===== config.mk =====
export PLATFORM = ihp-sg13g2
export DESIGN_NAME = io_out_uart_capture
export DESIGN_NICKNAME = d
export VERILOG_FILES = /design/src/rtl/io_capture_pkg.sv /design/src/rtl/uart_tx_8n1.sv /design/src/rtl/io_out_uart_capture.sv
export SDC_FILE = /design/constraint.sdc
export NUM_CORES = 1
export LEC_CHECK = 0
export ABC_CLOCK_PERIOD_IN_PS = 1300
export BUFFER_PORTS_ARGS = -buffer_cell sg13g2_buf_2
export CAP_MARGIN = 20
export CORE_ASPECT_RATIO = 2
export CORE_UTILIZATION = 42
export DETAILED_ROUTE_END_ITERATION = 6
export PLACE_DENSITY = 0.69
export SYNTH_ARGS = -nofsm -noshare
export SYNTH_HDL_FRONTEND = slang
export SYNTH_SLANG_ARGS = --single-unit
export TNS_END_PERCENT = 20

===== constraint.sdc =====
create_clock -name clk -period 1.3 [get_ports clk]
set_input_delay 0.26 -clock clk [delete_from_list [all_inputs] [get_ports clk]]
set_output_delay 0.26 -clock clk [all_outputs]
set_load 0.05 [all_outputs]

===== src/rtl/io_capture_pkg.sv =====
// Shared definitions for the io_out UART capture block: TX state encoding and frame geometry.
package io_capture_pkg;

  typedef enum logic [1:0] {
    TX_IDLE  = 2'd0,
    TX_START = 2'd1,
    TX_DATA  = 2'd2,
    TX_STOP  = 2'd3
  } tx_state_e;

  // start + 8 data + stop
  localparam int UART_FRAME_BITS = 10;

endpackage


===== src/rtl/uart_tx_8n1.sv =====
// 8N1 UART transmitter with valid/ready load handshake; tx is registered from the current state.
module uart_tx_8n1
  import io_capture_pkg::*;
#(
  parameter int CLKS_PER_BIT = 4
) (
  input  logic       clk,
  input  logic       reset,
  input  logic       valid,
  input  logic [7:0] data,
  output logic       ready,
  output logic       active,
  output logic       tx
);

  localparam int BAUD_W = $clog2(CLKS_PER_BIT);
  localparam logic [BAUD_W-1:0] BAUD_LAST = BAUD_W'(CLKS_PER_BIT - 1);
  localparam logic [2:0] BIT_LAST = 3'(UART_FRAME_BITS - 3);

  tx_state_e         state, state_nxt;
  logic [BAUD_W-1:0] baud_cnt, baud_nxt;
  logic [2:0]        bit_cnt, bit_nxt;
  logic [7:0]        shift, shift_nxt;
  logic              tx_nxt;
  logic              baud_wrap;
  logic              load;

  assign ready     = (state == TX_IDLE);
  assign active    = (state != TX_IDLE);
  assign load      = valid && ready;
  assign baud_wrap = (baud_cnt == BAUD_LAST);

  always_ff @(posedge clk or posedge reset) begin
    if (reset) begin
      state    <= TX_IDLE;
      baud_cnt <= '0;
      bit_cnt  <= '0;
      tx       <= 1'b1;
    end else begin
      state    <= state_nxt;
      baud_cnt <= baud_nxt;
      bit_cnt  <= bit_nxt;
      tx       <= tx_nxt;
    end
  end

  // Data register carries no reset; it is always loaded before it is shifted out.
  always_ff @(posedge clk) begin
    shift <= shift_nxt;
  end

  always_comb begin
    state_nxt = state;
    baud_nxt  = baud_cnt;
    bit_nxt   = bit_cnt;
    shift_nxt = shift;
    tx_nxt    = 1'b1;
    case (state)
      TX_IDLE: begin
        if (load) begin
          state_nxt = TX_START;
          shift_nxt = data;
          bit_nxt   = '0;
          baud_nxt  = '0;
        end
      end
      TX_START: begin
        tx_nxt = 1'b0;
        if (baud_wrap) begin
          baud_nxt  = '0;
          state_nxt = TX_DATA;
        end else begin
          baud_nxt = baud_cnt + BAUD_W'(1);
        end
      end
      TX_DATA: begin
        tx_nxt = shift[0];
        if (baud_wrap) begin
          baud_nxt  = '0;
          shift_nxt = {1'b0, shift[7:1]};
          if (bit_cnt == BIT_LAST) begin
            state_nxt = TX_STOP;
          end else begin
            bit_nxt = bit_cnt + 3'd1;
          end
        end else begin
          baud_nxt = baud_cnt + BAUD_W'(1);
        end
      end
      TX_STOP: begin
        tx_nxt = 1'b1;
        if (baud_wrap) begin
          baud_nxt  = '0;
          state_nxt = TX_IDLE;
        end else begin
          baud_nxt = baud_cnt + BAUD_W'(1);
        end
      end
      default: begin
        state_nxt = TX_IDLE;
      end
    endcase
  end

endmodule


===== src/rtl/io_out_uart_capture.sv =====
// Captures a user module's io_out bus into a small FIFO and streams queued bytes out as 8N1 UART frames.
module io_out_uart_capture
  import io_capture_pkg::*;
#(
  parameter int CLKS_PER_BIT = 4,
  parameter int FIFO_DEPTH   = 4,
  parameter int CHANGE_ONLY  = 1
) (
  input  logic                        clk,
  input  logic                        reset,
  input  logic [7:0]                  sample_in,
  input  logic                        sample_en,
  output logic                        tx,
  output logic                        busy,
  output logic                        overflow,
  output logic [$clog2(FIFO_DEPTH):0] fifo_level
);

  localparam int PTR_W = $clog2(FIFO_DEPTH);
  localparam int LVL_W = PTR_W + 1;
  localparam logic [LVL_W-1:0] LVL_FULL = LVL_W'(FIFO_DEPTH);

  logic [7:0]       mem [FIFO_DEPTH];
  logic [PTR_W-1:0] wr_ptr, rd_ptr;
  logic [LVL_W-1:0] level;
  logic [7:0]       last_val;
  logic             first_flag;

  logic             want_push;
  logic             push;
  logic             pop;
  logic             full;
  logic             tx_ready;
  logic             tx_active;

  assign want_push = sample_en &&
                     ((CHANGE_ONLY == 0) || first_flag || (sample_in != last_val));
  assign full      = (level == LVL_FULL);
  assign pop       = tx_ready && (level != '0);
  // A full FIFO still takes the byte when the transmitter drains a slot this same cycle.
  assign push      = want_push && (!full || pop);

  assign busy       = tx_active || (level != '0);
  assign fifo_level = level;

  always_ff @(posedge clk or posedge reset) begin
    if (reset) begin
      last_val   <= 8'h00;
      first_flag <= 1'b1;
      overflow   <= 1'b0;
    end else begin
      if (want_push) begin
        last_val   <= sample_in;
        first_flag <= 1'b0;
        if (!push) begin
          overflow <= 1'b1;
        end
      end
    end
  end

  always_ff @(posedge clk or posedge reset) begin
    if (reset) begin
      wr_ptr <= '0;
      rd_ptr <= '0;
      level  <= '0;
    end else begin
      if (push) begin
        wr_ptr <= wr_ptr + PTR_W'(1);
      end
      if (pop) begin
        rd_ptr <= rd_ptr + PTR_W'(1);
      end
      if (push && !pop) begin
        level <= level + LVL_W'(1);
      end else if (pop && !push) begin
        level <= level - LVL_W'(1);
      end
    end
  end

  always_ff @(posedge clk) begin
    if (push) begin
      mem[wr_ptr] <= sample_in;
    end
  end

  uart_tx_8n1 #(
    .CLKS_PER_BIT(CLKS_PER_BIT)
  ) u_tx (
    .clk   (clk),
    .reset (reset),
    .valid (level != '0),
    .data  (mem[rd_ptr]),
    .ready (tx_ready),
    .active(tx_active),
    .tx    (tx)
  );

endmodule


==> metrics, run 1 <==
most frequent cells in the layout dfrbpq_1 (63), tiehi (40), mux2_1 (37); synth unique cells 32; gr ovfl total 0; cell leakage power 413 nW; clk sinks 65; Final nets 363; Clock Path Buffers 2; slowest CP cell nor4_2; PD cells 1290 nW/um^2; vias in the first global route 2245; most common cell after layout, fill and taps aside dfrbpq_1; CP Buf/Inv Count 1; HPWL after detailed placement 6.90 mm; number of hold buffers added after CTS 0; Slew headroom 89.8%; Min-Delay Path Class in -> async; # rows 42; drt drc 0; VDD IR-drop max 13.4 mV; Final Cycle Share 97.5%; WL Metal3 3.30 mm; routed vias 2178; Tapcells 0; crit start category flop; maxcap violations 0; Post-Syn Area 5640 sq um; CP max stage delay 0.23 ns; Worst-Skew Late Latency 0.29 ns; Final Critical Period 1.27 ns; all-layer global routing usage 6.20%; CP cell instances xor2_1 > nor4_2 > nand4_1 > buf_2 > and2_1 > a221oi_1; CTS Buf Count 17; Die ar. 23300 sq um; Compound-Gate Fraction of Synth Area 5.73%; worst-path fanout max 6; area post-placement 6260 sq um; initial DRC count 164; CP Class reg -> reg; drt pass-1 iters 4; post-route cell area 7130 sq um; Final Max Slew Viols 0; clock root buffer buf_8; register bit total from synthesis 65; starting density of the core 43.5%; CTS clk-pin slew, worst paths 0.03 ns; core box area 13000 sq um; delay-heaviest family, CP simple AND/OR/NAND/NOR gates; Simple-Gate Fraction of Synth Area 11.2%; Ports 17; Die Width 117 um; max-fanout violation count 1; fraction of layout cells with a size suffix above 1 15.1%; largest net degree at the start of global routing 17; Final Hold Violating Endpoints 0; cells after synthesis 255; CTS tree done; mux contribution to synthesized area 19.1%; Avg Cell Area, Syn 22.1 sq um; largest family of logic cells by synthesized area multiplexers; first-pass GRT wire length 15.0 mm; hold slack 0.272 ns; H-Tree Depth 4; register area share after synthesis 56.5%; synthesis-to-finish area growth 26.4%; WL Metal4 202 um; highest clock rate 789 MHz; status complete, but fails checks; post-synthesis xor/xnor area fraction 3.86%; initial antenna violation count 0; Setup Viol. Count Final 0; WL final 9.41 mm; GP Congestion 0.455; Slew @ Worst Pin 0.256 ns; n_diodes 0; Metal2 Wirelength 5.90 mm; wire per inst 25.8 um; RSZ-0062 raised after global routing true; required time worst endpoint 1.45 ns; CP Capture Type flop; DR top layer Metal5; Worst Path Arrival 1.42 ns; Via-to-Cell Ratio 5.97; ANT nets after route 0; synth warn 1; I/O Buffers 16; Die Ht 199 um; failing checks fanout limit; clk_skew 0.00615 ns
## kinds of logic after synthesis
kind of cell              count (synthesis)
AOI/OAI and AO/OA                        33
xor gates and xnor gates                 15
buffers and inverters                    22
DFF                                      65
muxes                                    50
other                                     1
and+or+nand+nor                          69
## layout make-up
type	instances	area [sq um]
clock buffers	17	749
clock inverters	15	81.6
fillers	701	5830
inverters	7	38.1
multi-input cells	167	2260
flip-flops and latches	65	3190
tie cells	40	290
repair buffers	54	524
## cell usage after synthesis
cell type / n / share of area [%]
xnor2_1: 6 / 1.5
a21o_1: 2 / 0.45
mux2_2: 5 / 1.8
a221oi_1: 2 / 0.51
mux2_1: 37 / 12
nor3_2: 1 / 0.29
nand4_1: 8 / 1.5
and3_1: 1 / 0.23
nor2_2: 1 / 0.19
or2_1: 2 / 0.32
mux4_1: 8 / 5.4
nor4_1: 1 / 0.19
o21ai_1: 10 / 1.6
buf_4: 3 / 0.77
nor3_1: 8 / 1.3
dfrbpq_1: 65 / 56
xor2_1: 9 / 2.3
buf_2: 7 / 1.1
buf_8: 1 / 0.42
a21oi_1: 16 / 2.6
a22oi_1: 3 / 0.58
nand2b_1: 3 / 0.48
nand2_1: 15 / 1.9
nand3_1: 7 / 1.1
buf_1: 4 / 0.51
nor2b_1: 3 / 0.48
inv_1: 7 / 0.68
and2_1: 11 / 1.8
nand3b_1: 1 / 0.23
nor2_1: 6 / 0.77
nor4_2: 1 / 0.39
tiehi: 1 / 0.13
## worst paths after layout
check,startpoint,to,slack (ns),cells after the start
min,reset,u_tx.tx,0.27,2
max reg2reg,last_val[5],fifo_level[2],0.03,6
max in group asynchronous,reset,last_val[3],0.70,3
min reg2reg,u_tx.shift[0],u_tx.tx,0.28,1
max,last_val[5],fifo_level[2],0.03,6
min in group clk,u_tx.shift[0],u_tx.tx,0.28,1
## metrics by stage
stage          worst slack [ns]  power [W]  instances  TNS (ns)  utilization, %
3_5_place_dp             -0.119    0.00659        331     -3.78            48.3
3_3_place_gp             -0.108    0.00651        331     -3.35            48.3
5_1_grt                 -0.0588    0.00963        365    -0.845            55.0
2_1_floorplan            0.0193    0.00593        294         0               -
6_report                 0.0324    0.00921        365         0            55.0
4_1_cts                  0.0221    0.00926        365         0            54.9
## routing by layer
layer | track usage (%) | vias to the layer above
Metal5 | 0 | -
Metal4 | 0.123 | 2
Metal3 | 7.46 | 43
Metal2 | 18.8 | 991
Metal1 | - | 1142
## flip-flops by register name, indices dropped and copies added (netlist names)
| register | cells |
|---|---|
| overflow | 1 |
| mem | 32 |
| last_val | 8 |
| wr_ptr | 2 |
| rd_ptr | 2 |
| u_tx.tx | 1 |
| u_tx.shift | 8 |
| fifo_level | 3 |
| u_tx.state | 2 |
| u_tx.bit_cnt | 3 |
| first_flag | 1 |
| u_tx.baud_cnt | 2 |
## power breakdown
| part | switching [W] | internal [W] |
|---|---|---|
| sequential | 0.000363 | 0.00388 |
| clock | 0.000750 | 0.00187 |
| combinational | 0.00106 | 0.00128 |
| total | 0.00217 | 0.00704 |
## timing repair
action / CTS / global route
endpoints found under the setup margin: 10 / 42
cloned: 0 / 0
setup buffers: 2 / 0
gates resized for setup: 0 / 4
pin swaps: 1 / 3
(Power assumes the default switching activity.)
==> inputs of run 2 (changes only) <==
--- a/config.mk
+++ b/config.mk
@@ -5,13 +5,13 @@
 export SDC_FILE = /design/constraint.sdc
 export NUM_CORES = 1
 export LEC_CHECK = 0
-export ABC_CLOCK_PERIOD_IN_PS = 1300
+export ABC_CLOCK_PERIOD_IN_PS = 1280
 export BUFFER_PORTS_ARGS = -buffer_cell sg13g2_buf_2
 export CAP_MARGIN = 20
 export CORE_ASPECT_RATIO = 2
 export CORE_UTILIZATION = 42
 export DETAILED_ROUTE_END_ITERATION = 6
-export PLACE_DENSITY = 0.69
+export PLACE_DENSITY = 0.66
 export SYNTH_ARGS = -nofsm -noshare
 export SYNTH_HDL_FRONTEND = slang
 export SYNTH_SLANG_ARGS = --single-unit
==> constraint.sdc (replaced) <==
create_clock -name clk -period 1.28 [get_ports clk]
set_input_delay 0.256 -clock clk [delete_from_list [all_inputs] [get_ports clk]]
set_output_delay 0.256 -clock clk [all_outputs]
set_load 0.05 [all_outputs]
==> metrics, run 2 (same netlist as run 1, synthesis figures left out) <==
drt pass-1 iters 4 (unchanged); hold path startpoint u_tx.shift[0]; Worst-Skew Late Latency 0.29 ns (about the same); worst flop-to-flop path startpoint last_val[3]; Slew headroom 89.5% (-0.26 points); hold slack 0.281 ns (+0.00837 ns); Slew @ Worst Pin 0.262 ns (+0.00662 ns); # rows 42 (unchanged); Worst Reg-to-Reg Cells 7 (+1); routed vias 2149 (-1.3%); Die Width 117 um (unchanged); Clock Path Buffers 2 (unchanged); initial DRC count 82 (-50%); starting density of the core 43.5% (unchanged); Final Cycle Share 97.0% (-0.54 points); Metal2 Wirelength 5.72 mm (-3.1%); final core occ 55.0% (about the same); crit start category flop; Ports 17 (unchanged); CTS clk-pin slew, worst paths 0.03 ns (about the same); synthesis-to-finish area growth 26.4% (about the same); worst-path fanout max 8 (+2); most common cell after layout, fill and taps aside dfrbpq_1; n_diodes 0 (unchanged); CTS Buf Count 17 (unchanged); initial antenna violation count 0 (unchanged); Die ar. 23300 sq um (unchanged); vias in the first global route 2168 (-3.4%); required time worst endpoint 1.45 ns (about the same); Die Ht 199 um (unchanged); CP Class reg -> reg; first-pass GRT wire length 14.7 mm (-2.1%); all-layer global routing usage 6.01% (-0.20 points); drt drc 0 (unchanged); gr ovfl total 0 (unchanged); WL Metal4 181 um (-10%); status complete, but fails checks; largest reg by FF count mem; HPWL after detailed placement 7.02 mm (+1.9%); clk sinks 65 (unchanged); Via-to-Cell Ratio 5.87 (-1.6%); core box area 13000 sq um (unchanged); FILL cells 679 (-3.1%); I/O Buffers 16 (unchanged); PD cells 1310 nW/um^2 (+1.0%); clock root buffer buf_8; Setup Viol. Count Final 0 (unchanged); VDD IR-drop max 15.8 mV (+18%); cell leakage power 419 nW (+1.5%); Worst Path Arrival 1.41 ns (about the same); Largest regs mem x32, last_val x8, u_tx.shift x8; Final Max Slew Viols 0 (unchanged); most frequent cells in the layout dfrbpq_1 (64), tiehi (40), mux2_1 (37); WL final 9.26 mm (-1.6%); highest clock rate 806 MHz (+2.1%); WL Metal3 3.36 mm (+1.6%); Tapcells 0 (unchanged); ANT nets after route 0 (unchanged); Reg2Reg Capture Point mem[0][5]; max-fanout violation count 1 (unchanged); wire per inst 25.3 um (-1.9%); r2r setup slk 0.04 ns (about the same); H-Tree Depth 4 (unchanged); GP Congestion 0.453 (-0.51%); Final nets 364 (+0.28%); CP Capture Type flop; fraction of layout cells with a size suffix above 1 15.3% (+0.23 points); CTS tree done; maxcap violations 0 (unchanged); Final Hold Violating Endpoints 0 (unchanged); failing checks fanout limit; clk_skew 0.00698 ns (+0.000834 ns); RSZ-0062 raised after global routing true; Hold Crit Depth 1; Min-Delay Path Class reg -> reg; Final Critical Period 1.24 ns (-0.0265 ns); max reg flops 32 (unchanged); largest net degree at the start of global routing 17 (unchanged); Hold Path End u_tx.tx
## run 2: cell count changes in the layout (fill, tap and decap cells not counted), sizes merged
cell | previous run | this run
buf | 71 | 72
## run 2: worst max-delay path, stage by stage, from the launching register on
cell and delay, ns:
dfrbpq_2 0.19, xor2_1 0.11, nor4_2 0.22, nand4_1 0.14, buf_4 0.12, nand3_1 0.06, buf_8 0.10, mux2_2 0.18
## run 2: final cells by class
| type | instances | area [sq um] | share of cell area, % |
|---|---|---|---|
| sequential | 65 | 3190 | 44.7 |
| multi-input combinational | 167 | 2260 | 31.7 |
| clock buffer | 17 | 749 | 10.5 |
| timing repair buffer | 55 | 528 | 7.40 |
| tie | 40 | 290 | 4.07 |
| clock inverter | 15 | 81.6 | 1.15 |
| inverter | 7 | 38.1 | 0.534 |
## run 2: power breakdown
group | switching (W) | internal (W)
clock network | 0.000757 | 0.00190
registers | 0.000409 | 0.00394
logic | 0.00101 | 0.00128
## run 2: how the worst max path moves through the flow
stage	to	slack, ns	cells after the start	start
finish	mem[0][5]	0.04	7	last_val[3]
global route	mem[2][5]	-0.05	7	last_val[3]
CTS	mem[0][5]	0.0007	7	last_val[3]
detailed placement	mem[2][5]	-0.13	8	sample_in[7]
global placement	mem[1][5]	-0.12	8	sample_in[7]
floorplan	mem[0][5]	0.003	7	sample_in[5]
## run 2: what timing repair did
action                                  4_1_cts  5_1_grt
hold buffers                                  0        0
endpoints found under the setup margin       17       38
resized for setup                             2        3
setup buffers                                 2        1
pin swaps                                     3        5
## run 2: through the flow
stage	instance area, sq um	power, W	cells	TNS [ns]	setup slack (ns)
2_1_floorplan	5920	0.00602	294	0	0.00330
3_5_place_dp	6260	0.00666	331	-3.95	-0.129
3_3_place_gp	6260	0.00660	331	-3.67	-0.121
5_1_grt	7130	0.00973	366	-0.647	-0.0469
4_1_cts	7110	0.00936	365	0	0.000676
6_report	7130	0.00931	366	0	0.0389
## run 2: routing by layer
metal / vias to the layer above / GRT usage [%] / share of wire [%]
Metal5: - / 0 / 0
Metal3: 33 / 7.72 / 36
Metal2: 980 / 17.5 / 62
Metal4: 0 / 0.123 / 2.0
Metal1: 1136 / - / -
==> inputs of run 3 (changes only) <==
--- a/config.mk
+++ b/config.mk
@@ -8,11 +8,13 @@
 export ABC_CLOCK_PERIOD_IN_PS = 1280
 export BUFFER_PORTS_ARGS = -buffer_cell sg13g2_buf_2
 export CAP_MARGIN = 20
+export CELL_PAD_IN_SITES_DETAIL_PLACEMENT = 0
+export CELL_PAD_IN_SITES_GLOBAL_PLACEMENT = 1
 export CORE_ASPECT_RATIO = 2
 export CORE_UTILIZATION = 42
 export DETAILED_ROUTE_END_ITERATION = 6
-export PLACE_DENSITY = 0.66
+export PLACE_DENSITY = 0.75
 export SYNTH_ARGS = -nofsm -noshare
 export SYNTH_HDL_FRONTEND = slang
 export SYNTH_SLANG_ARGS = --single-unit
-export TNS_END_PERCENT = 20
+export TNS_END_PERCENT = 30
==> metrics, run 3 (same netlist as run 1, synthesis figures left out) <==
initial DRC count 156 (+90%); Largest regs mem x32, last_val x8, u_tx.shift x8; r2r setup slk 0.007 ns (-0.03 ns); largest reg by FF count mem; status complete, but fails checks; WL Metal4 139 um (-23%); failing checks fanout limit; vias in the first global route 2204 (+1.7%); Via-to-Cell Ratio 5.77 (-1.8%); final setup TNS 0 ns (unchanged); worst-path fanout max 5 (-3); # rows 42 (unchanged); H-Tree Depth 4 (unchanged); hold slack 0.276 ns (-0.00525 ns); Final Cycle Share 99.4% (+2.5 points); Tapcells 0 (unchanged); Setup Viol. Count Final 0 (unchanged); gr ovfl total 0 (unchanged); routed vias 2162 (+0.60%); Die Width 117 um (unchanged); worst flop-to-flop path startpoint last_val[3]; ANT nets after route 0 (unchanged); Slew headroom 88.7% (-0.83 points); Final Hold Violating Endpoints 0 (unchanged); Final nets 373 (+2.5%); HPWL after detailed placement 7.11 mm (+1.3%); maxcap violations 0 (unchanged); n_diodes 0 (unchanged); fraction of layout cells with a size suffix above 1 14.7% (-0.63 points); synthesis-to-finish area growth 27.9%; RSZ-0062 raised after global routing true; Die Ht 199 um (unchanged); Pwr Total 0.00936 W (+0.58%); clk_skew 0.00439 ns (-0.00259 ns); final core occ 55.7% (+0.64 points); WL final 9.57 mm (+3.3%); most frequent cells in the layout dfrbpq_1 (63), tiehi (40), mux2_1 (37), buf_1 (37), inv_1 (22); Clock Path Buffers 2 (unchanged); largest net degree at the start of global routing 17 (unchanged); clk sinks 65 (unchanged); core box area 13000 sq um (unchanged); crit start category flop; all-layer global routing usage 6.11% (+0.11 points); CTS Buf Count 17 (unchanged); critical path endpoint overflow; Non-Filler Instances 375 (+2.5%); Worst-Skew Late Latency 0.29 ns (about the same); VDD IR-drop max 18.2 mV (+15%); wire per inst 25.5 um (+0.87%); drt pass-1 iters 4 (unchanged); DR top layer Metal4; initial antenna violation count 0 (unchanged); Die ar. 23300 sq um (unchanged); most common cell after layout, fill and taps aside dfrbpq_1; highest clock rate 786 MHz (-2.5%); starting density of the core 43.5% (unchanged); Min-Delay Path Class reg -> reg; required time worst endpoint 1.46 ns (about the same); max reg flops 32 (unchanged); Final Max Slew Viols 0 (unchanged); CTS clk-pin slew, worst paths 0.03 ns (about the same); Worst Reg-to-Reg Cells 9 (+2); max-fanout violation count 1 (unchanged); Final Critical Period 1.27 ns (+0.0315 ns); CTS tree done; Reg2Reg Capture Point overflow; CP Class reg -> reg; WL Metal3 3.45 mm (+2.9%); I/O Buffers 16 (unchanged); PD cells 1300 nW/um^2 (-0.59%); worst setup path start last_val[3]; cell leakage power 406 nW (-3.0%); Slew @ Worst Pin 0.283 ns (+0.0209 ns); first-pass GRT wire length 14.9 mm (+1.2%); drt drc 0 (unchanged); Placed Instances 339 (+2.4%); GP Congestion 0.457 (+0.86%); Metal2 Wirelength 5.97 mm (+4.5%); Worst Path Arrival 1.45 ns (+0.04 ns); Ports 17 (unchanged); CP Capture Type flop; clock root buffer buf_8
run 3: worst min-delay path by stage:
| stage | start | to | slack, ns | cells past startpoint |
|---|---|---|---|---|
| after detailed placement | u_tx.shift[0] | u_tx.tx | 0.27 | 1 |
| after global placement | u_tx.shift[0] | u_tx.tx | 0.27 | 1 |
| after CTS | reset | u_tx.state[0] | 0.28 | 2 |
| after floorplan | u_tx.shift[0] | u_tx.tx | 0.26 | 1 |
| after global routing | reset | u_tx.state[0] | 0.29 | 2 |
| final | u_tx.shift[0] | u_tx.tx | 0.28 | 1 |
run 3: power by group:
group | switching [W] | internal [W] | total, W
combinational | 0.00106 | 0.00130 | 0.00236
sequential | 0.000403 | 0.00394 | 0.00434
clock | 0.000752 | 0.00190 | 0.00265
total | 0.00222 | 0.00715 | 0.00936
run 3: worst max-delay path, cell delays in order (launching register included):
cell and delay (ns):
dfrbpq_2 0.20, xor2_1 0.11, nor4_2 0.14, buf_2 0.12, nand4_1 0.09, buf_2 0.12
buf_8 0.08, and2_2 0.11, buf_1 0.08, a21o_1 0.10
run 3: cell type report:
cell class	count	area (sq um)
Tie cell	40	290
Timing Repair Buffer	64	615
Fill cell	708	5740
Sequential cell	65	3190
Clock buffer	17	749
Clock inverter	15	81.6
Inverter	7	38.1
Multi-Input combinational cell	167	2250
run 3: through the flow:
stage          cell area [sq um]  setup WS [ns]
2_1_floorplan               5920        0.00330
3_3_place_gp                6310         -0.167
3_5_place_dp                6310         -0.178
4_1_cts                     7150        -0.0116
5_1_grt                     7210        -0.0542
6_report                    7210        0.00740
run 3: what timing repair did:
| item | CTS | global route |
|---|---|---|
| pin swaps | 2 | 6 |
| endpoints found under the setup margin | 21 | 40 |
| gates resized for setup | 4 | 5 |
| hold buffers | 0 | 0 |
| setup buffers | 0 | 4 |
run 3: metal layers:
metal	vias to the layer above	global-route usage [%]
Metal1	1162	-
Metal2	959	18.6
Metal3	41	7.39
Metal4	0	0
Metal5	-	0
